This run uses the ASAP7 PDK with modified .lib files. The gates' delay, capacitance and power values were changed, so the results differ from those of the original ASAP7. The other PDK files (.lef, .gds, wire RC) are unchanged.

### src/rtl/barrel_shift_sequencer.sv
// Multi-pass controller for a 4-bit barrel shifter. It splits a wide shift amount into passes
// of at most 3 positions, feeds each pass to the shifter and collects the shifter result.
module barrel_shift_sequencer #(
  parameter int AMOUNT_WIDTH = 4
) (
  input  logic                    Clock_In,
  input  logic                    Reset_n_In,
  input  logic                    Start_In,
  input  logic [2:0]              Mode_In,
  input  logic [AMOUNT_WIDTH-1:0] Shift_Amount_In,
  input  logic                    Carry_In,
  input  logic [3:0]              Data_In,
  output logic                    Busy_Out,
  output logic                    Done_Out,
  output logic [3:0]              Data_Out,
  output logic                    Carry_Out,
  output logic                    Shifter_Enable_Out,
  output logic [2:0]              Shifter_Mode_Out,
  output logic [1:0]              Shifter_Length_Out,
  output logic                    Shifter_Carry_Out,
  output logic [3:0]              Shifter_Data_Out,
  input  logic [3:0]              Shifter_Data_In,
  input  logic                    Shifter_Carry_In
);

  typedef enum logic [1:0] {
    IDLE  = 2'd0,
    SHIFT = 2'd1,
    DONE  = 2'd2
  } state_t;

  state_t                  state, state_nxt;
  logic [AMOUNT_WIDTH-1:0] remaining;
  logic [AMOUNT_WIDTH-1:0] remaining_after;

  // Length of the next pass: the shifter handles at most 3 positions per cycle.
  function automatic logic [1:0] pass_len(input logic [AMOUNT_WIDTH-1:0] r);
    return (r > AMOUNT_WIDTH'(3)) ? 2'd3 : r[1:0];
  endfunction

  // RLC/RRC are the only modes whose carry is part of the result.
  function automatic logic through_carry(input logic [2:0] m);
    return m[2] & m[1];
  endfunction

  assign remaining_after    = remaining - AMOUNT_WIDTH'(Shifter_Length_Out);
  assign Busy_Out           = (state != IDLE);
  assign Done_Out           = (state == DONE);
  assign Shifter_Enable_Out = (state == SHIFT);

  always_comb begin
    state_nxt = state;
    case (state)
      IDLE:    if (Start_In) state_nxt = (Shift_Amount_In == '0) ? DONE : SHIFT;
      SHIFT:   if (remaining_after == '0) state_nxt = DONE;
      DONE:    state_nxt = IDLE;
      default: state_nxt = IDLE;
    endcase
  end

  // Results are loaded on the edge that enters DONE, so they change only in the DONE cycle.
  always_ff @(posedge Clock_In or negedge Reset_n_In) begin
    if (!Reset_n_In) begin
      state              <= IDLE;
      remaining          <= '0;
      Shifter_Mode_Out   <= '0;
      Shifter_Length_Out <= '0;
      Shifter_Carry_Out  <= 1'b0;
      Shifter_Data_Out   <= '0;
      Data_Out           <= '0;
      Carry_Out          <= 1'b0;
    end else begin
      state <= state_nxt;
      case (state)
        IDLE: begin
          if (Start_In) begin
            Shifter_Mode_Out   <= Mode_In;
            Shifter_Data_Out   <= Data_In;
            Shifter_Carry_Out  <= Carry_In;
            remaining          <= Shift_Amount_In;
            Shifter_Length_Out <= pass_len(Shift_Amount_In);
            if (Shift_Amount_In == '0) begin
              Data_Out  <= Data_In;
              Carry_Out <= through_carry(Mode_In) ? Carry_In : 1'b0;
            end
          end
        end
        SHIFT: begin
          Shifter_Data_Out   <= Shifter_Data_In;
          Shifter_Carry_Out  <= Shifter_Carry_In;
          remaining          <= remaining_after;
          Shifter_Length_Out <= pass_len(remaining_after);
          if (remaining_after == '0) begin
            Data_Out  <= Shifter_Data_In;
            Carry_Out <= through_carry(Shifter_Mode_Out) ? Shifter_Carry_In : 1'b0;
          end
        end
        default: ;
      endcase
    end
  end

endmodule

### config.mk
export PLATFORM = asap7
export DESIGN_NAME = barrel_shift_sequencer
export DESIGN_NICKNAME = d
export VERILOG_FILES = /design/src/rtl/barrel_shift_sequencer.sv
export SDC_FILE = /design/constraint.sdc
export NUM_CORES = 1
export LEC_CHECK = 0
export BC_NLDM_LIB_FILES = /design/modified/asap7sc7p5t_AO_RVT_FF_nldm_211120.lib /design/modified/asap7sc7p5t_INVBUF_RVT_FF_nldm_220122.lib /design/modified/asap7sc7p5t_OA_RVT_FF_nldm_211120.lib /design/modified/asap7sc7p5t_SIMPLE_RVT_FF_nldm_211120.lib /design/modified/asap7sc7p5t_SEQ_RVT_FF_nldm_220123.lib
export BUFFER_PORTS_ARGS = -buffer_cell BUFx2_ASAP7_75t_R
export CORE_MARGIN = 1.2
export CORE_UTILIZATION = 35
export CORNER = BC
export CTS_CLUSTER_DIAMETER = 25
export DETAILED_ROUTE_END_ITERATION = 6
export GPL_ROUTABILITY_DRIVEN = 1
export GPL_TIMING_DRIVEN = 0
export REMOVE_ABC_BUFFERS = 1
export SLEW_MARGIN = 10
export SYNTH_ARGS = -nofsm -noshare
export SYNTH_HDL_FRONTEND = slang
export SYNTH_SLANG_ARGS = --single-unit
### constraint.sdc
# times in ps, capacitances in fF
create_clock -name Clock_In -period 320 [get_ports Clock_In]
set_input_delay 32 -clock Clock_In [delete_from_list [all_inputs] [get_ports Clock_In]]
set_output_delay 32 -clock Clock_In [all_outputs]
set_load 5 [all_outputs]
### asap7_excerpts/config.mk
# Excerpt of asap7/config.mk
# A value set with ?= is a default, which the design's own settings replace.
export DONT_USE_CELLS          = *x1p*_ASAP7* *xp*_ASAP7*
export DONT_USE_CELLS          += SDF* ICG*
export PLACE_DENSITY ?= 0.60
export MIN_ROUTING_LAYER       ?= M2
export MIN_CLK_ROUTING_LAYER   ?= M4
export MAX_ROUTING_LAYER       ?= M7
### asap7_excerpts/tech.lef
# Excerpt of asap7/lef/asap7_tech_1x_201209.lef
LAYER M2
  TYPE ROUTING ;
  DIRECTION HORIZONTAL ;
  WIDTH 0.018 ;
  PITCH 0.045 0.036 ;
END M2
LAYER M3
  TYPE ROUTING ;
  DIRECTION VERTICAL ;
  PITCH 0.036 ;
  WIDTH 0.018 ;
END M3
LAYER M4
  TYPE ROUTING ;
  DIRECTION HORIZONTAL ;
  PITCH 0.048 ;
  WIDTH 0.024 ;
END M4
LAYER M5
  TYPE ROUTING ;
  DIRECTION VERTICAL ;
  PITCH 0.048 ;
  WIDTH 0.024 ;
END M5
LAYER M6
  TYPE ROUTING ;
  DIRECTION HORIZONTAL ;
  PITCH 0.064 ;
  WIDTH 0.032 ;
END M6
LAYER M7
  TYPE ROUTING ;
  DIRECTION VERTICAL ;
  PITCH 0.064 ;
  WIDTH 0.032 ;
  TYPE ROUTING ;
  DIRECTION VERTICAL ;
END M7
# Excerpt of asap7/lef/asap7sc7p5t_28_R_1x_220121a.lef
SITE asap7sc7p5t
  CLASS CORE ;
  SIZE 0.054 BY 0.270 ;
END asap7sc7p5t
### asap7_excerpts/setRC.tcl
# Excerpt of asap7/setRC.tcl
# kohm/um and fF/um, for estimates until the routed wires are extracted.
set_layer_rc -layer M2 -resistance 4.62311E-02 -capacitance 1.84542E-01
set_layer_rc -layer M3 -resistance 3.63251E-02 -capacitance 1.53955E-01
set_layer_rc -layer M4 -resistance 2.03083E-02 -capacitance 1.89434E-01
set_layer_rc -layer M5 -resistance 1.93005E-02 -capacitance 1.71593E-01
set_layer_rc -layer M6 -resistance 1.18619E-02 -capacitance 1.76146E-01
set_layer_rc -layer M7 -resistance 1.25311E-02 -capacitance 1.47030E-01
set_wire_rc -signal -resistance 3.23151E-02 -capacitance 1.73323E-01
set_wire_rc -clock -resistance 5.13971E-02 -capacitance 1.44549E-01
### asap7_excerpts/modified/cells.lib
/* modified .lib: these are not the original PDK's values */
/* An excerpt, not the whole library; the values are the modified ones that the flow read. It holds,
   for a selection of cell families, the type with the most instances after synthesis of run 1. Some
   cells of the worst setup path after layout of run 1 are included. Some of that path's arcs have
   their delay table, with only the index points near the path's slews and loads. Where several
   tables fit an arc's edges, the slowest sets its delay; tables that set no delay on this path are
   left out. Further tables are examples, with their first few index points only. All files have the
   units and conditions of the first. Other cells, attributes and tables are omitted. */
/* /design/modified/asap7sc7p5t_AO_RVT_FF_nldm_211120.lib (modified) */
library (asap7sc7p5t_AO_RVT_FF_nldm_211120) {
  delay_model : table_lookup;
  capacitive_load_unit (1,ff);
  leakage_power_unit : "1pW";
  time_unit : "1ps";
  voltage_unit : "1V";
  nom_voltage : 0.77;
  lu_table_template (delay_template_7x7_x1) {
    variable_1 : input_net_transition;
    variable_2 : total_output_net_capacitance;
  }
  cell (AO21x1_ASAP7_75t_R) {
    area : 0.08748;
    leakage_power () {
      value : 130.404;
    }
    pin (Y) {
      direction : output;
      function : "(A1 * A2) + (B)";
      timing () {
        related_pin : "B";
        timing_sense : positive_unate;
        timing_type : combinational;
        when : "(!A1 * A2)";
        cell_rise (delay_template_7x7_x1) {
          index_1 ("40, 80, 160");
          index_2 ("11.52, 23.04");
          values ( \
            "50.3754, 83.5647", \
            "54.3942, 87.6836", \
            "59.3176, 92.6167" \
          );
        }
      }
    }
    pin (A1) {
      direction : input;
      capacitance : 0.446406;
      rise_capacitance : 0.446406;
      fall_capacitance : 0.44035;
    }
    pin (A2) {
      direction : input;
      capacitance : 0.456605;
      rise_capacitance : 0.456605;
      fall_capacitance : 0.456481;
    }
    pin (B) {
      direction : input;
      capacitance : 0.456813;
      rise_capacitance : 0.451309;
      fall_capacitance : 0.456813;
    }
  }
  cell (AO221x1_ASAP7_75t_R) {
    area : 0.1458;
    pin (Y) {
      direction : output;
      function : "(A1 * A2) + (B1 * B2) + (C)";
      timing () {
        related_pin : "C";
        timing_sense : positive_unate;
        timing_type : combinational;
        when : "(A1 * !A2 * !B1 * !B2)";
        cell_rise (delay_template_7x7_x1) {
          index_1 ("80, 160");
          index_2 ("2.88, 5.76");
          values ( \
            "37.0249, 45.5602", \
            "44.7609, 53.2743" \
          );
        }
      }
    }
    pin (A1) {
      direction : input;
      capacitance : 0.377567;
      rise_capacitance : 0.372154;
      fall_capacitance : 0.377567;
    }
    pin (A2) {
      direction : input;
      capacitance : 0.352953;
      rise_capacitance : 0.350905;
      fall_capacitance : 0.352953;
    }
    pin (B1) {
      direction : input;
      capacitance : 0.410713;
      rise_capacitance : 0.410703;
      fall_capacitance : 0.410713;
    }
    pin (B2) {
      direction : input;
      capacitance : 0.387062;
      rise_capacitance : 0.387062;
      fall_capacitance : 0.383408;
    }
    pin (C) {
      direction : input;
      capacitance : 0.384777;
      rise_capacitance : 0.379215;
      fall_capacitance : 0.384777;
    }
  }
}
/* /design/modified/asap7sc7p5t_INVBUF_RVT_FF_nldm_220122.lib (modified) */
library (asap7sc7p5t_INVBUF_RVT_FF_nldm_211120) {
  lu_table_template (delay_template_7x7_x1) {
    variable_1 : input_net_transition;
    variable_2 : total_output_net_capacitance;
  }
  power_lut_template (power_template_7x7_x1) {
    variable_1 : input_transition_time;
    variable_2 : total_output_net_capacitance;
  }
  cell (BUFx2_ASAP7_75t_R) {
    area : 0.0729;
    leakage_power () {
      value : 150.473;
    }
    pin (Y) {
      direction : output;
      function : "A";
      timing () {
        related_pin : "A";
        timing_sense : positive_unate;
        timing_type : combinational;
        cell_rise (delay_template_7x7_x1) {
          index_1 ("5, 10");
          index_2 ("1.44, 2.88, 5.76");
          values ( \
            "14.2446, 16.8118, 21.3641", \
            "15.9563, 18.5169, 23.0719" \
          );
        }
      }
    }
    pin (A) {
      direction : input;
      capacitance : 0.438552;
      rise_capacitance : 0.438552;
      fall_capacitance : 0.438297;
    }
  }
  cell (INVx1_ASAP7_75t_R) {
    area : 0.04374;
    leakage_power () {
      value : 52.8382;
    }
    pin (Y) {
      direction : output;
      function : "!A";
      timing () {
        related_pin : "A";
        timing_sense : negative_unate;
        timing_type : combinational;
        cell_rise (delay_template_7x7_x1) {
          index_1 ("40, 80");
          index_2 ("5.76, 11.52");
          values ( \
            "24.1808, 36.2458", \
            "32.5506, 47.1579" \
          );
        }
      }
      internal_power () {
        related_pin : "A";
        rise_power (power_template_7x7_x1) {
          index_1 ("5, 10, 20");
          index_2 ("0.72, 1.44");
          values ( \
            "0.223243, 0.22992", \
            "0.214945, 0.218963", \
            "0.217843, 0.219413" \
          );
        }
      }
    }
    pin (A) {
      direction : input;
      capacitance : 0.519624;
      rise_capacitance : 0.519595;
      fall_capacitance : 0.519624;
    }
  }
}
/* /design/modified/asap7sc7p5t_OA_RVT_FF_nldm_211120.lib (modified) */
library (asap7sc7p5t_OA_RVT_FF_nldm_211120) {
  lu_table_template (delay_template_7x7_x1) {
    variable_1 : input_net_transition;
    variable_2 : total_output_net_capacitance;
  }
  cell (OA211x2_ASAP7_75t_R) {
    area : 0.11664;
    pin (Y) {
      direction : output;
      function : "(A1 * B * C) + (A2 * B * C)";
      timing () {
        related_pin : "A1";
        timing_sense : positive_unate;
        timing_type : combinational;
        cell_rise (delay_template_7x7_x1) {
          index_1 ("40, 80, 160");
          index_2 ("1.44, 2.88");
          values ( \
            "36.1218, 39.8579", \
            "43.8141, 47.5595", \
            "53.4553, 57.45" \
          );
        }
      }
    }
    pin (A1) {
      direction : input;
      capacitance : 0.454579;
      rise_capacitance : 0.450777;
      fall_capacitance : 0.454579;
    }
    pin (A2) {
      direction : input;
      capacitance : 0.479152;
      rise_capacitance : 0.478856;
      fall_capacitance : 0.479152;
    }
    pin (B) {
      direction : input;
      capacitance : 0.367094;
      rise_capacitance : 0.367094;
      fall_capacitance : 0.361444;
    }
    pin (C) {
      direction : input;
      capacitance : 0.375699;
      rise_capacitance : 0.375699;
      fall_capacitance : 0.368879;
    }
  }
  cell (OAI21x1_ASAP7_75t_R) {
    area : 0.11664;
    leakage_power () {
      value : 186.812;
    }
    pin (Y) {
      direction : output;
      function : "(!A1 * !A2) + (!B)";
    }
    pin (A1) {
      direction : input;
      capacitance : 1.04094;
      rise_capacitance : 1.04094;
      fall_capacitance : 1.02893;
    }
    pin (A2) {
      direction : input;
      capacitance : 0.906293;
      rise_capacitance : 0.905192;
      fall_capacitance : 0.906293;
    }
    pin (B) {
      direction : input;
      capacitance : 1.15827;
      rise_capacitance : 1.15775;
      fall_capacitance : 1.15827;
    }
  }
}
/* /design/modified/asap7sc7p5t_SIMPLE_RVT_FF_nldm_211120.lib (modified) */
library (asap7sc7p5t_SIMPLE_RVT_FF_nldm_250407) {
  lu_table_template (delay_template_7x7) {
    variable_1 : input_net_transition;
    variable_2 : total_output_net_capacitance;
  }
  power_lut_template (power_template_7x7) {
    variable_1 : input_transition_time;
    variable_2 : total_output_net_capacitance;
  }
  cell (AND3x1_ASAP7_75t_R) {
    area : 0.08748;
    cell_leakage_power : 104.461;
    leakage_power () {
      value : 104.461;
    }
    pin (Y) {
      direction : output;
      function : "(A * B * C)";
      timing () {
        related_pin : "A";
        timing_sense : positive_unate;
        timing_type : combinational;
        cell_rise (delay_template_7x7) {
          index_1 ("5, 10, 20");
          index_2 ("0.72, 1.44, 2.88");
          values ( \
            "20.043, 23.3005, 28.8629", \
            "21.6409, 24.8803, 30.434", \
            "24.8082, 28.0646, 33.6359" \
          );
        }
      }
    }
    pin (A) {
      direction : input;
      capacitance : 0.581457;
      rise_capacitance : 0.580656;
      fall_capacitance : 0.581457;
    }
    pin (B) {
      direction : input;
      capacitance : 0.545078;
      rise_capacitance : 0.545078;
      fall_capacitance : 0.535136;
    }
    pin (C) {
      direction : input;
      capacitance : 0.574421;
      rise_capacitance : 0.574421;
      fall_capacitance : 0.563795;
    }
  }
  cell (FAx1_ASAP7_75t_R) {
    area : 0.20412;
    cell_leakage_power : 328.672;
    leakage_power () {
      value : 328.672;
    }
    pin (CON) {
      direction : output;
      function : "(!A * !B) + (!A * !CI) + (!B * !CI)";
      timing () {
        related_pin : "A";
        timing_sense : negative_unate;
        timing_type : combinational;
        cell_rise (delay_template_7x7) {
          index_1 ("5, 10");
          index_2 ("0.72, 1.44");
          values ( \
            "12.501, 15.8651", \
            "13.7064, 17.0818" \
          );
        }
      }
    }
    pin (SN) {
      direction : output;
      function : "(A * B * !CI) + (A * !B * CI) + (!A * B * CI) + (!A * !B * !CI)";
    }
    pin (A) {
      direction : input;
      capacitance : 1.57333;
      rise_capacitance : 1.57333;
      fall_capacitance : 1.57188;
    }
    pin (B) {
      direction : input;
      capacitance : 1.72632;
      rise_capacitance : 1.72381;
      fall_capacitance : 1.72632;
    }
    pin (CI) {
      direction : input;
      capacitance : 1.27149;
      rise_capacitance : 1.26976;
      fall_capacitance : 1.27149;
    }
  }
  cell (NAND2x1_ASAP7_75t_R) {
    area : 0.08748;
    cell_leakage_power : 139.474;
    leakage_power () {
      value : 139.474;
    }
    pin (Y) {
      direction : output;
      function : "(!A) + (!B)";
      timing () {
        related_pin : "A";
        timing_sense : negative_unate;
        timing_type : combinational;
        cell_rise (delay_template_7x7) {
          index_1 ("5, 10");
          index_2 ("0.72, 1.44, 2.88");
          values ( \
            "8.53043, 10.7329, 15.0142", \
            "10.3334, 12.549, 16.8595" \
          );
        }
      }
      internal_power () {
        related_pin : "B";
        rise_power (power_template_7x7) {
          index_1 ("5, 10");
          index_2 ("0.72, 1.44");
          values ( \
            "0.468776, 0.512523", \
            "0.427551, 0.465507" \
          );
        }
      }
    }
    pin (A) {
      direction : input;
      capacitance : 0.722917;
      rise_capacitance : 0.722917;
      fall_capacitance : 0.700358;
    }
    pin (B) {
      direction : input;
      capacitance : 0.723969;
      rise_capacitance : 0.72289;
      fall_capacitance : 0.723969;
    }
  }
  cell (NOR2x1_ASAP7_75t_R) {
    area : 0.08748;
    cell_leakage_power : 90.8283;
    leakage_power () {
      value : 90.8283;
    }
    pin (Y) {
      direction : output;
      function : "(!A * !B)";
      timing () {
        related_pin : "A";
        timing_sense : negative_unate;
        timing_type : combinational;
        cell_rise (delay_template_7x7) {
          index_1 ("5, 10, 20");
          index_2 ("0.72, 1.44, 2.88");
          values ( \
            "8.10003, 10.3552, 14.766", \
            "9.55497, 11.8821, 16.315", \
            "11.4294, 14.204, 19.1297" \
          );
        }
      }
    }
    pin (A) {
      direction : input;
      capacitance : 0.936918;
      rise_capacitance : 0.905365;
      fall_capacitance : 0.936918;
    }
    pin (B) {
      direction : input;
      capacitance : 0.949603;
      rise_capacitance : 0.949603;
      fall_capacitance : 0.947918;
    }
  }
  cell (OR3x1_ASAP7_75t_R) {
    area : 0.08748;
    cell_leakage_power : 186.385;
    leakage_power () {
      value : 186.385;
    }
    pin (Y) {
      direction : output;
      function : "(A) + (B) + (C)";
      timing () {
        related_pin : "A";
        timing_sense : positive_unate;
        timing_type : combinational;
        cell_rise (delay_template_7x7) {
          index_1 ("5, 10");
          index_2 ("0.72, 1.44, 2.88");
          values ( \
            "8.88712, 10.7388, 14.2096", \
            "10.1391, 11.9931, 15.4705" \
          );
        }
      }
    }
    pin (A) {
      direction : input;
      capacitance : 0.607936;
      rise_capacitance : 0.607936;
      fall_capacitance : 0.606794;
    }
    pin (B) {
      direction : input;
      capacitance : 0.570264;
      rise_capacitance : 0.559358;
      fall_capacitance : 0.570264;
    }
    pin (C) {
      direction : input;
      capacitance : 0.601029;
      rise_capacitance : 0.588842;
      fall_capacitance : 0.601029;
    }
  }
  cell (TIEHIx1_ASAP7_75t_R) {
    area : 0.04374;
    cell_leakage_power : 2.10158;
    leakage_power () {
      value : 2.10158;
    }
    pin (H) {
      direction : output;
      function : "1";
    }
  }
  cell (XNOR2x2_ASAP7_75t_R) {
    area : 0.16038;
    cell_leakage_power : 189.869;
    leakage_power () {
      value : 189.869;
    }
    pin (Y) {
      direction : output;
      function : "(A * B) + (!A * !B)";
      timing () {
        related_pin : "A";
        timing_sense : non_unate;
        timing_type : combinational;
        cell_rise (delay_template_7x7) {
          index_1 ("5, 10");
          index_2 ("1.44, 2.88");
          values ( \
            "26.1265, 28.9834", \
            "27.5823, 30.446" \
          );
        }
      }
    }
    pin (A) {
      direction : input;
      capacitance : 0.876614;
      rise_capacitance : 0.871422;
      fall_capacitance : 0.876614;
    }
    pin (B) {
      direction : input;
      capacitance : 0.821615;
      rise_capacitance : 0.821615;
      fall_capacitance : 0.743756;
    }
  }
}
/* /design/modified/asap7sc7p5t_SEQ_RVT_FF_nldm_220123.lib (modified) */
library (asap7sc7p5t_SEQ_RVT_FF_nldm_220123) {
  lu_table_template (delay_template_7x7) {
    variable_1 : input_net_transition;
    variable_2 : total_output_net_capacitance;
  }
  power_lut_template (passive_power_template_7x1) {
    variable_1 : input_transition_time;
  }
  cell (DFFASRHQNx1_ASAP7_75t_R) {
    area : 0.37908;
    leakage_power () {
      value : 367.995;
    }
    pin (QN) {
      direction : output;
      function : "IQN";
      timing () {
        related_pin : "CLK";
        timing_sense : non_unate;
        timing_type : rising_edge;
        cell_fall (delay_template_7x7) {
          index_1 ("10, 20, 40, 80");
          index_2 ("5.76, 11.52, 23.04");
          values ( \
            "76.4609, 96.9673, 133.543", \
            "80.1636, 100.667, 137.235", \
            "85.6355, 106.151, 142.765", \
            "92.9053, 113.443, 150.077" \
          );
        }
      }
    }
    pin (CLK) {
      direction : input;
      capacitance : 0.417616;
      rise_capacitance : 0.417616;
      fall_capacitance : 0.417455;
      internal_power () {
        when : "(!D * !RESETN * !SETN * !QN)";
        rise_power (passive_power_template_7x1) {
          index_1 ("5, 10");
          values ( \
            "0.538545, 0.530753" \
          );
        }
      }
    }
    pin (D) {
      direction : input;
      capacitance : 0.517446;
      rise_capacitance : 0.517446;
      fall_capacitance : 0.515024;
    }
    pin (RESETN) {
      direction : input;
      capacitance : 0.666414;
      rise_capacitance : 0.666414;
      fall_capacitance : 0.664251;
    }
    pin (SETN) {
      direction : input;
      capacitance : 0.966502;
      rise_capacitance : 0.964551;
      fall_capacitance : 0.966502;
    }
    ff (IQN,IQNN) {
      clear : "!SETN";
      clocked_on : "CLK";
      next_state : "!D";
      preset : "!RESETN";
    }
  }
}
The following results are with the modified .lib, not the original.
The excerpt's cells in the synthesized netlist of run 1:

Cells by type
* INVx1: number 24, total area 1.050 um2
* DFFASRHQNx1: number 21, total area 7.961 um2
* NAND2x1: number 11, total area 0.962 um2
* AO21x1: number 10, total area 0.875 um2
* AND3x1: number 7, total area 0.612 um2
* BUFx2: number 6, total area 0.437 um2
* OR3x1: number 5, total area 0.437 um2
* OAI21x1: number 4, total area 0.467 um2
* XNOR2x2: number 3, total area 0.481 um2
* AO221x1: number 2, total area 0.292 um2
* OA211x2: number 2, total area 0.233 um2
* NOR2x1: number 2, total area 0.175 um2
* FAx1: number 1, total area 0.204 um2
* TIEHIx1: number 1, total area 0.044 um2
* types not in the excerpt (16): number 41, total area 5.016 um2
* all cells: number 140, total area 19.246 um2

Slew, load and delay along the final worst setup path of run 1:

Loads are pin plus wire capacitance. Wire resistance can move a delay away from a plain table lookup.

* path type: register -> register
* clock arrival at the launching flip-flop: 35.8 ps

Arc by arc
* DFFASRHQNx1: timing arc CLK -> QN, edges rise -> fall, input wire delay 0.0 ps, input slew 25.4 ps, fanout 13, load capacitance 8.90 fF, arc delay 92.4 ps
* INVx1: timing arc A -> Y, edges fall -> rise, input wire delay 0.8 ps, input slew 76.7 ps, fanout 11, load capacitance 8.86 fF, arc delay 38.8 ps
* AO21x1: timing arc B -> Y, edges rise -> rise, input wire delay 2.1 ps, input slew 56.5 ps, fanout 16, load capacitance 13.49 fF, arc delay 56.9 ps
* AO221x1: timing arc C -> Y, edges rise -> rise, input wire delay 1.1 ps, input slew 95.5 ps, fanout 6, load capacitance 5.32 fF, arc delay 45.3 ps
* OA211x2: timing arc A1 -> Y, edges rise -> rise, input wire delay 1.0 ps, input slew 42.4 ps, fanout 1, load capacitance 0.63 fF, arc delay 34.5 ps

* data arrival time: 308.8 ps
* data required time: 343.0 ps
* slack: 34.2 ps

The following results are with the modified .lib, not the original.
==> impl_metrics.json, run 1 <==
{
  "status": "complete, no violations",
  "wl_um": 406,
  "synth_cells": 140,
  "ios": 38,
  "post_drt_wl_per_cell_um": 1.67,
  "yosysWarnings": 1,
  "grt_max_degree": 22,
  "slew_headroom": 0.561,
  "grt.overflow.total": 0,
  "postCtsSetupRepairBufs": 0,
  "viasPerCell": 5.96,
  "final_nets": 213,
  "p_per_area_mw_per_mm2": 38300,
  "clk-insertion-delay-late_ps": 36,
  "dpl.hpwl_um": 311,
  "critPathKind": "reg -> reg",
  "route.vias.total": 1448,
  "grt_use_total": 0.0541,
  "root_buffer": "BUFx2",
  "diodes": 0,
  "fmax_mhz": 3500,
  "max-cap-violations": 0,
  "finish.utilization": 0.456,
  "hold_violations": 0,
  "hp-class": "in -> async",
  "cts_resized": 0,
  "setup_ws_ps": 34.2,
  "area.sequential_um2": 7.96,
  "clkTransAtPathRegs_ps": 26,
  "fin_tns_setup_ps": 0,
  "place.port_buffers": 37,
  "yosys.cell_types.count": 30,
  "syn_area_um2": 19.2,
  "fin_hold_ws_ps": 5.29,
  "crit_arrival_ps": 309,
  "start_kind": "register",
  "power_mw": 0.901,
  "dp_worst_setup_slack_ps": 38.3,
  "chipWidth_um": 9.82,
  "ys_ff_latch": 21,
  "setup_viol": 0,
  "p_leak_nw": 19.4,
  "fin_skew_ps": 2.45,
  "cts_tree": "built",
  "rsz0062_at_grt": "false",
  "worstPathRequired_ps": 343,
  "ys_seq_area_frac": 0.414,
  "fin_crit_sh": 0.893,
  "ctsLongestPathBuffers": 2,
  "initial_core_util": 0.373,
  "drc_errors": 0,
  "drive_above_1_share": 0.309,
  "die_area_um2": 96.3,
  "period_minus_slack_ps": 286,
  "fillers": 276,
  "multi_input_area_um2": 8.91,
  "grt_pass1_vias": 1393,
  "rows": 26,
  "r2r_slack_ps": 34,
  "dr.pass1.iters": 3,
  "first_iter_violations": 27,
  "cts_sinks": 21,
  "grt_pass1_wl_um": 680,
  "r2r_cells": 4,
  "worstMarginPinSlew_ps": 140,
  "crit_path_end_kind": "register",
  "vdd_ir_drop_max_uv": 4800,
  "drv_slew": 0,
  "crit_fanout": 16,
  "avgSynthCellArea_um2": 0.137,
  "die_y_um": 9.82,
  "htree_levels": 1,
  "place.gp.congestion": 0.521,
  "cts_buffers": 3,
  "core_um2": 51.6,
  "antenna_left": 0,
  "area_growth_pct": 22.3
}
-- placed cells by master, fill, tap and decap left out, types with 3 or more instances in the layout --
cell and count:
AND2x2 3, AND3x1 7, AND4x1 6, AO21x1 10, AOI21x1 4, AOI22x1 5
BUFx2 42, DFFASRHQNx1 21, INVx1 24, NAND2x1 11, OA21x2 4, OAI21x1 4
OR3x1 5, OR4x1 3, TIEHIx1 21, XNOR2x2 3
-- critical path: stages (launching register included) --
cell and delay (ps):
DFFASRHQNx1 92, INVx1 39, AO21x1 57, AO221x1 45
OA211x2 34
-- cell type report --
type / instances / share of cell area
Multi-Input combinational cell: 81 / 0.379
Sequential cell: 21 / 0.338
Timing Repair Buffer: 38 / 0.118
Tap cell: 52 / 0.0644
Inverter: 26 / 0.0496
Tie cell: 21 / 0.0390
Clock buffer: 4 / 0.0124
-- layer usage --
layer | routed length (um) | track usage | share of wire | up-vias
M7 | 0 | 0 | 0 | -
M6 | 0 | 0 | 0 | 0
M5 | 14 | 0.0203 | 0.034 | 0
M4 | 38 | 0.0208 | 0.094 | 15
M3 | 184 | 0.0991 | 0.45 | 77
M2 | 169 | 0.124 | 0.42 | 808
M1 | - | - | - | 548
-- state kept, by name (all words and copies together), names as in the netlist --
signal and cells:
Carry_Out 1, Data_Out 4, Shifter_Carry_Out 1, Shifter_Data_Out 4, Shifter_Length_Out 2, Shifter_Mode_Out 3, remaining 4, state 2
-- worst paths after layout --
path,startpoint,endpoint
worst max-delay path,state[1],Data_Out[0]
worst min-delay path,Reset_n_In,Shifter_Data_Out[3]
worst max register to register,state[1],Data_Out[0]
worst min register to register,Carry_Out,Carry_Out
max in group asynchronous,Reset_n_In,state[1]
min in group Clock_In,Shifter_Carry_In,Shifter_Carry_Out
-- report_power, final --
group	leakage, nW	switching (mW)	internal (mW)
Sequential	4.83	0.0542	0.287
Clock	0.301	0.0267	0.0189
Combinational	14.3	0.229	0.285
Total	19.4	0.310	0.591
-- synth_stat cells, drive strengths merged --
master     number  share of area
INV            26          0.061
DFFASRHQN      21           0.41
BUF            11          0.061
NAND2          11          0.050
AO21           10          0.045
AND3            7          0.032
AND4            6          0.032
AOI22           5          0.038
OR3             5          0.023
AOI21           4          0.024
OA21            4          0.021
OAI21           4          0.024
AND2            3          0.014
OR4             3          0.016
XNOR2           3          0.025
XOR2            3          0.026
AO221           2          0.015
NOR2            2         0.0091
OA211           2          0.012
AO222           1         0.0091
AO22            1         0.0068
AO32            1         0.0061
AOI221          1          0.011
FA              1          0.011
OAI22           1         0.0076
OR5             1         0.0061
TIEHI           1         0.0023
-- cell families (layout without fill, tap and decap cells) --
family	after synthesis	in the layout	synth area share
XOR/XNOR	6	6	0.0508
flip-flops	21	21	0.414
buffers and inverters	37	68	0.121
other	1	21	0.00227
adder cells (fa/ha/maj)	1	1	0.0106
AND/OR/NAND/NOR	38	38	0.181
AO/OA/AOI/OAI	36	36	0.220
-- timing repair --
item / 4_1_cts / 5_1_grt
endpoints found under the setup margin: 0 / 0
hold buffers: 1 / 0
endpoints found under the hold margin: 21 / 0
-- per-stage QoR --
step	instance area, um^2	std cells
after global placement	23.2	238
after CTS	23.5	243
after detailed placement	23.2	238
final	23.5	243
after global routing	23.5	243
after floorplan	19.0	149
No activity file was read; power rests on OpenSTA's default activity.
==> inputs of run 2 (changes only) <==
--- a/config.mk
+++ b/config.mk
@@ -5,6 +5,7 @@
 export SDC_FILE = /design/constraint.sdc
 export NUM_CORES = 1
 export LEC_CHECK = 0
+export ABC_AREA = 1
 export BC_NLDM_LIB_FILES = /design/modified/asap7sc7p5t_AO_RVT_FF_nldm_211120.lib /design/modified/asap7sc7p5t_INVBUF_RVT_FF_nldm_220122.lib /design/modified/asap7sc7p5t_OA_RVT_FF_nldm_211120.lib /design/modified/asap7sc7p5t_SIMPLE_RVT_FF_nldm_211120.lib /design/modified/asap7sc7p5t_SEQ_RVT_FF_nldm_220123.lib
 export BUFFER_PORTS_ARGS = -buffer_cell BUFx2_ASAP7_75t_R
 export CORE_MARGIN = 1.2
The following results are with the modified .lib, not the original.
==> run 2 against run 1 <==
Hold slack lost 3.1 ps. Design area grew 8.6%. Clock power is essentially flat. Largest cell class unchanged. First-iteration DRC count shrank 93%. Largest power group unchanged. Clock skew grew 1.5 ps. Cell count grew 12%. Area after synthesis grew 5.3%. Non-clock buffer count grew 1.
==> impl_metrics.json, run 2 <==
{
  "rows": 27,
  "grt_pass1_vias": 1439,
  "die_area_um2": 100,
  "cts_resized": 0,
  "yosysMostFrequentCell": "INVx1",
  "area_growth_pct": 26.0,
  "root_buffer": "BUFx2",
  "antenna_left": 0,
  "htree_levels": 1,
  "final_common_cell": "BUFx2",
  "start_kind": "register",
  "max-cap-violations": 0,
  "p_per_area_mw_per_mm2": 33400,
  "grt.overflow.total": 0,
  "grt_max_degree": 22,
  "chipWidth_um": 10.0,
  "synth_top_flop_cell": "DFFASRHQNx1",
  "die_y_um": 10.0,
  "status": "complete, no violations",
  "place.port_buffers": 37,
  "hold_violations": 0,
  "synthSimpleGateAreaFrac": 0.309,
  "drive_above_1_share": 0.266,
  "post_drt_wl_per_cell_um": 1.37,
  "startpoint": "state[0]",
  "reg.largest.list": "Data_Out x4, Shifter_Data_Out x4, remaining x4",
  "cts_buffers": 3,
  "netlist.top_cell.by_area": "DFFASRHQNx1",
  "worstPathRequired_ps": 341,
  "postCtsSetupRepairBufs": 0,
  "cts_hold_buf": 1,
  "critPathKind": "reg -> reg",
  "synth.area.top_cells": "DFFASRHQNx1 (39%), NAND2x1 (12%), NOR2x1 (7.8%), AO21x1 (6.5%), INVx1 (6.5%)",
  "grt_use_total": 0.0488,
  "synth_fa_ha_area_frac": 0.0101,
  "fin_tns_setup_ps": 0,
  "grt_pass1_wl_um": 617,
  "yosys.cell_types.count": 22,
  "ys_seq_area_frac": 0.393,
  "synth.top_cells.by_count": "INVx1 (30), NAND2x1 (28), DFFASRHQNx1 (21), NOR2x1 (18), AO21x1 (15)",
  "cts_tree": "built",
  "dr.pass1.iters": 2,
  "ys_ff_latch": 21,
  "avgSynthCellArea_um2": 0.128,
  "dp.cells": 266,
  "p_leak_nw": 21.4,
  "synth_xor_area_frac": 0.00791,
  "crit_fanout": 14,
  "crit_path_end_kind": "register",
  "vdd_ir_drop_max_uv": 5340,
  "initial_core_util": 0.368,
  "cts_sinks": 21,
  "final_nets": 240,
  "synth_top_area_share": 0.393,
  "route.vias.total": 1384,
  "ios": 38,
  "place.gp.congestion": 0.534,
  "min_from": "Mode_In[1]",
  "fin_skew_ps": 3.95,
  "ctsLongestPathBuffers": 2,
  "slew_headroom": 0.789,
  "worstMarginPinSlew_ps": 67.5,
  "final_cell_mix": "BUFx2 (43), INVx1 (30), NAND2x1 (28), DFFASRHQNx1 (21), TIEHIx1 (21)",
  "hp-class": "in -> reg",
  "syn_area_um2": 20.3,
  "drv_slew": 0,
  "diodes": 0,
  "setup_viol": 0,
  "synth_compound_area_frac": 0.182,
  "finalNonFillerCells": 272,
  "crit_arrival_ps": 273,
  "clkTransAtPathRegs_ps": 27,
  "worstReg2RegStart": "state[0]",
  "yosysWarnings": 1,
  "synth_cells": 158,
  "synth-async-reset-ratio": 1.00,
  "period_minus_slack_ps": 252,
  "fin_crit_sh": 0.789,
  "core_um2": 55.1,
  "viasPerCell": 5.09,
  "wl_um": 372,
  "synth_comb_area_leader": "simple AND/OR/NAND/NOR gates",
  "drc_errors": 0,
  "first_iter_violations": 2,
  "rsz0062_at_grt": "false",
  "clk-insertion-delay-late_ps": 38,
  "fmax_mhz": 3960,
  "dpl.hpwl_um": 303
}
==> run 2: cell count changes after synthesis, sizes merged, moves of 4 or more <==
cell | previous run | this run
AO21 | 10 | 15
OR3 | 5 | 0
NOR2 | 2 | 18
INV | 26 | 35
NAND2 | 11 | 35
BUF | 11 | 3
AND3 | 7 | 0
NAND3 | 0 | 7
OAI21 | 4 | 10
AOI22 | 5 | 1
AND4 | 6 | 0
==> run 2: metrics by stage <==
step | worst slack [ps] | power (mW) | cell area, um^2 | utilization | hold slack [ps]
final | 67.6 | 0.852 | 25.5 | 0.463 | 2.19
after global routing | 55.4 | 0.888 | 25.5 | 0.463 | 0.689
after CTS | 64.9 | 0.859 | 25.5 | 0.462 | 1.79
after detailed placement | 69.2 | 0.818 | 25.1 | 0.456 | 36.6
after global placement | 71.0 | 0.815 | 25.1 | 0.456 | 36.6
after floorplan | 93.1 | 0.726 | 20.8 | - | 9.69
==> run 2: cell families (layout without fill, tap and decap cells) <==
kind of cell,count (synthesis),in the layout
compound gates,35,35
xor+xnor,1,1
fa+ha+maj,1,1
buf+inv,38,78
flops,21,21
other cells,1,21
simple gates,61,61
==> run 2: cell type report <==
type | instances | area, um^2
sequential | 21 | 7.96
multi-input combinational | 98 | 10.3
tap | 54 | 1.57
timing repair buffer | 39 | 2.84
inverter | 35 | 1.65
tie | 21 | 0.919
clock buffer | 4 | 0.292
fill | 335 | 29.6
==> run 2: final timing paths <==
| path | depth (start not counted) | endpoint | slack (ps) |
|---|---|---|---|
| setup reg to reg | 8 | Data_Out[2] | 68 |
| max in group asynchronous | 2 | remaining[2] | 297 |
| setup / recovery | 8 | Data_Out[2] | 68 |
| hold / removal | 2 | Shifter_Mode_Out[1] | 2 |
| hold reg to reg | 3 | Data_Out[3] | 52 |
| min in group asynchronous | 2 | remaining[0] | 3 |
==> run 2: critical path, cell delays in order, from the launching register on <==
cell	delay, ps
DFFASRHQNx1	69
INVx3	13
NAND2x2	22
NAND2x2	38
INVx2	14
AO21x1	41
INVx4	13
NAND3x1	11
NAND2x2	12
==> run 2: where the power goes <==
group	switching, mW	internal [mW]	total (mW)	leakage (nW)
Sequential	0.0353	0.269	0.304	4.70
Combinational	0.271	0.232	0.503	16.4
Clock	0.0266	0.0189	0.0455	0.301
==> run 2: routing by layer <==
| metal | share of wire | vias to the layer above | track usage | routed length (um) |
|---|---|---|---|---|
| M1 | - | 575 | - | - |
| M2 | 0.42 | 743 | 0.105 | 156 |
| M3 | 0.44 | 47 | 0.0895 | 164 |
| M4 | 0.086 | 19 | 0.0239 | 32 |
| M5 | 0.051 | 0 | 0.0215 | 19 |
| M6 | 0 | 0 | 0 | 0 |
| M7 | 0 | - | 0 | 0 |
==> inputs of run 3 (changes only) <==
==> constraint.sdc (replaced) <==
# times in ps, capacitances in fF
create_clock -name Clock_In -period 255 [get_ports Clock_In]
set_input_delay 25.5 -clock Clock_In [delete_from_list [all_inputs] [get_ports Clock_In]]
set_output_delay 25.5 -clock Clock_In [all_outputs]
set_load 5 [all_outputs]
The following results are with the modified .lib, not the original.
==> run 3 against run 2 <==
Die area stayed put. First-iteration DRC count rose to 3.5 times the previous value. Hold slack improved by 4.9 ps. Sequential cell count is the same. Setup slack got worse by 45 ps. Cell count increased by 2.6%. Sequential share of layout area down 0.63 points. Global-route usage is 0.079 points higher.
==> impl_metrics.json, run 3 (synthesized netlist as in run 2, its figures left out) <==
{
  "grt.overflow.total": 0,
  "clkTransAtPathRegs_ps": 28,
  "drive_above_1_share": 0.289,
  "reg.largest.list": "Data_Out x4, Shifter_Data_Out x4, remaining x4",
  "cts_sinks": 21,
  "start_kind": "register",
  "max-cap-violations": 0,
  "final_common_cell": "BUFx2",
  "fin_tns_setup_ps": 0,
  "die_y_um": 10.0,
  "final_cell_mix": "BUFx2 (49), INVx1 (30), NAND2x1 (28), DFFASRHQNx1 (21), TIEHIx1 (21)",
  "fin_crit_sh": 0.913,
  "cts_resized": 0,
  "worstPathRequired_ps": 276,
  "fmax_mhz": 4300,
  "cts_buffers": 3,
  "grt_use_total": 0.0496,
  "core_um2": 55.1,
  "diodes": 0,
  "hold_violations": 0,
  "wl_um": 376,
  "sw_frac_of_total": 0.389,
  "place.port_buffers": 37,
  "ios": 38,
  "crit_path_end_kind": "register",
  "chipWidth_um": 10.0,
  "status": "complete, no violations",
  "rsz0062_at_grt": "false",
  "p_per_area_mw_per_mm2": 41300,
  "dpl.hpwl_um": 303,
  "drc_errors": 0,
  "power_frac_comb": 0.593,
  "setup_viol": 0,
  "hp-class": "in -> reg",
  "route.vias.total": 1414,
  "final_nets": 247,
  "r2r_slack_ps": 22,
  "post_drt_wl_per_cell_um": 1.35,
  "grt_pass1_vias": 1466,
  "area_growth_pct": 28.6,
  "htree_levels": 1,
  "finish.utilization": 0.473,
  "initial_core_util": 0.368,
  "rows": 27,
  "crit_fanout": 14,
  "p_seq_frac": 0.354,
  "root_buffer": "BUFx2",
  "critPathKind": "reg -> reg",
  "antenna_left": 0,
  "p_leak_nw": 22.0,
  "grt_pass1_wl_um": 628,
  "power.internal_mw": 0.659,
  "period_minus_slack_ps": 233,
  "place.gp.congestion": 0.534,
  "viasPerCell": 5.07,
  "vdd_ir_drop_max_uv": 6850,
  "cts_tree": "built",
  "drv_slew": 0,
  "crit_arrival_ps": 254,
  "ctsLongestPathBuffers": 2,
  "dr.pass1.iters": 2,
  "first_iter_violations": 7,
  "die_area_um2": 100,
  "fillers": 347,
  "slew_headroom": 0.796,
  "grt_max_degree": 19,
  "clk-insertion-delay-late_ps": 38,
  "p_sw_mw": 0.419,
  "worstMarginPinSlew_ps": 65.2,
  "fin_skew_ps": 4.31,
  "p_clk_frac": 0.053
}
-- run 3: cell count changes in the layout (fill, tap and decap cells not counted), sizes merged --
cell and change:
BUF +7
-- run 3: repair_timing --
action                     CTS  global route
hold buffers                 6             2
setup endpoints to repair    1             0
hold endpoints to repair    24             2
setup buffers                1             0
-- run 3: metal layers --
layer,global-route usage,vias up,routed length [um]
M2,0.107,755,157
M5,0.0215,0,19
M4,0.0239,19,33
M6,0,0,0
M7,0,-,0
M1,-,589,-
M3,0.0911,51,166
-- run 3: final cells by class --
class | count | area, um^2 | area share
multi-input cells | 98 | 10.3 | 0.395
flip-flops and latches | 21 | 7.96 | 0.305
repair buffers | 46 | 3.37 | 0.129
inverters | 35 | 1.65 | 0.0632
well taps | 54 | 1.57 | 0.0604
tie cells | 21 | 0.919 | 0.0352
clock buffers | 4 | 0.292 | 0.0112
-- run 3: power groups by stage --
stage	clock network, mW	registers, mW	logic, mW
floorplan	0	0.384	0.527
global route	0.0614	0.387	0.674
finish	0.0573	0.382	0.639
detailed placement	0	0.389	0.637
CTS	0.0578	0.382	0.646
global placement	0	0.388	0.634
-- run 3: final timing paths --
kind                              from  cells past startpoint             endpoint
min in group asynchronous   Reset_n_In                      3  Shifter_Mode_Out[2]
setup reg to reg              state[1]                      7          Data_Out[1]
hold / removal              Mode_In[0]                      3  Shifter_Mode_Out[0]
hold reg to reg            Data_Out[3]                      3          Data_Out[3]
max in group asynchronous   Reset_n_In                      4  Shifter_Mode_Out[1]
setup / recovery              state[1]                      7          Data_Out[1]
-- run 3: critical path: stages, from the launching register on --
cell	delay (ps)
DFFASRHQNx1	76
NAND2x2	32
NAND2x2	20
INVx2	10
AO21x1	40
INVx4	13
NAND3x1	11
NAND2x2	12
-- run 3: per-stage QoR --
stage          hold WS, ps  area, um^2  setup WS [ps]  power, mW  instances
6_report              7.11        26.1           22.3       1.08        279
5_1_grt               5.71        26.1           11.0       1.12        279
3_5_place_dp          30.1        25.1           4.17       1.03        266
3_3_place_gp          30.1        25.1           6.02       1.02        266
4_1_cts              0.383        25.9           19.3       1.09        277
2_1_floorplan         3.19        20.8           28.1      0.911        175
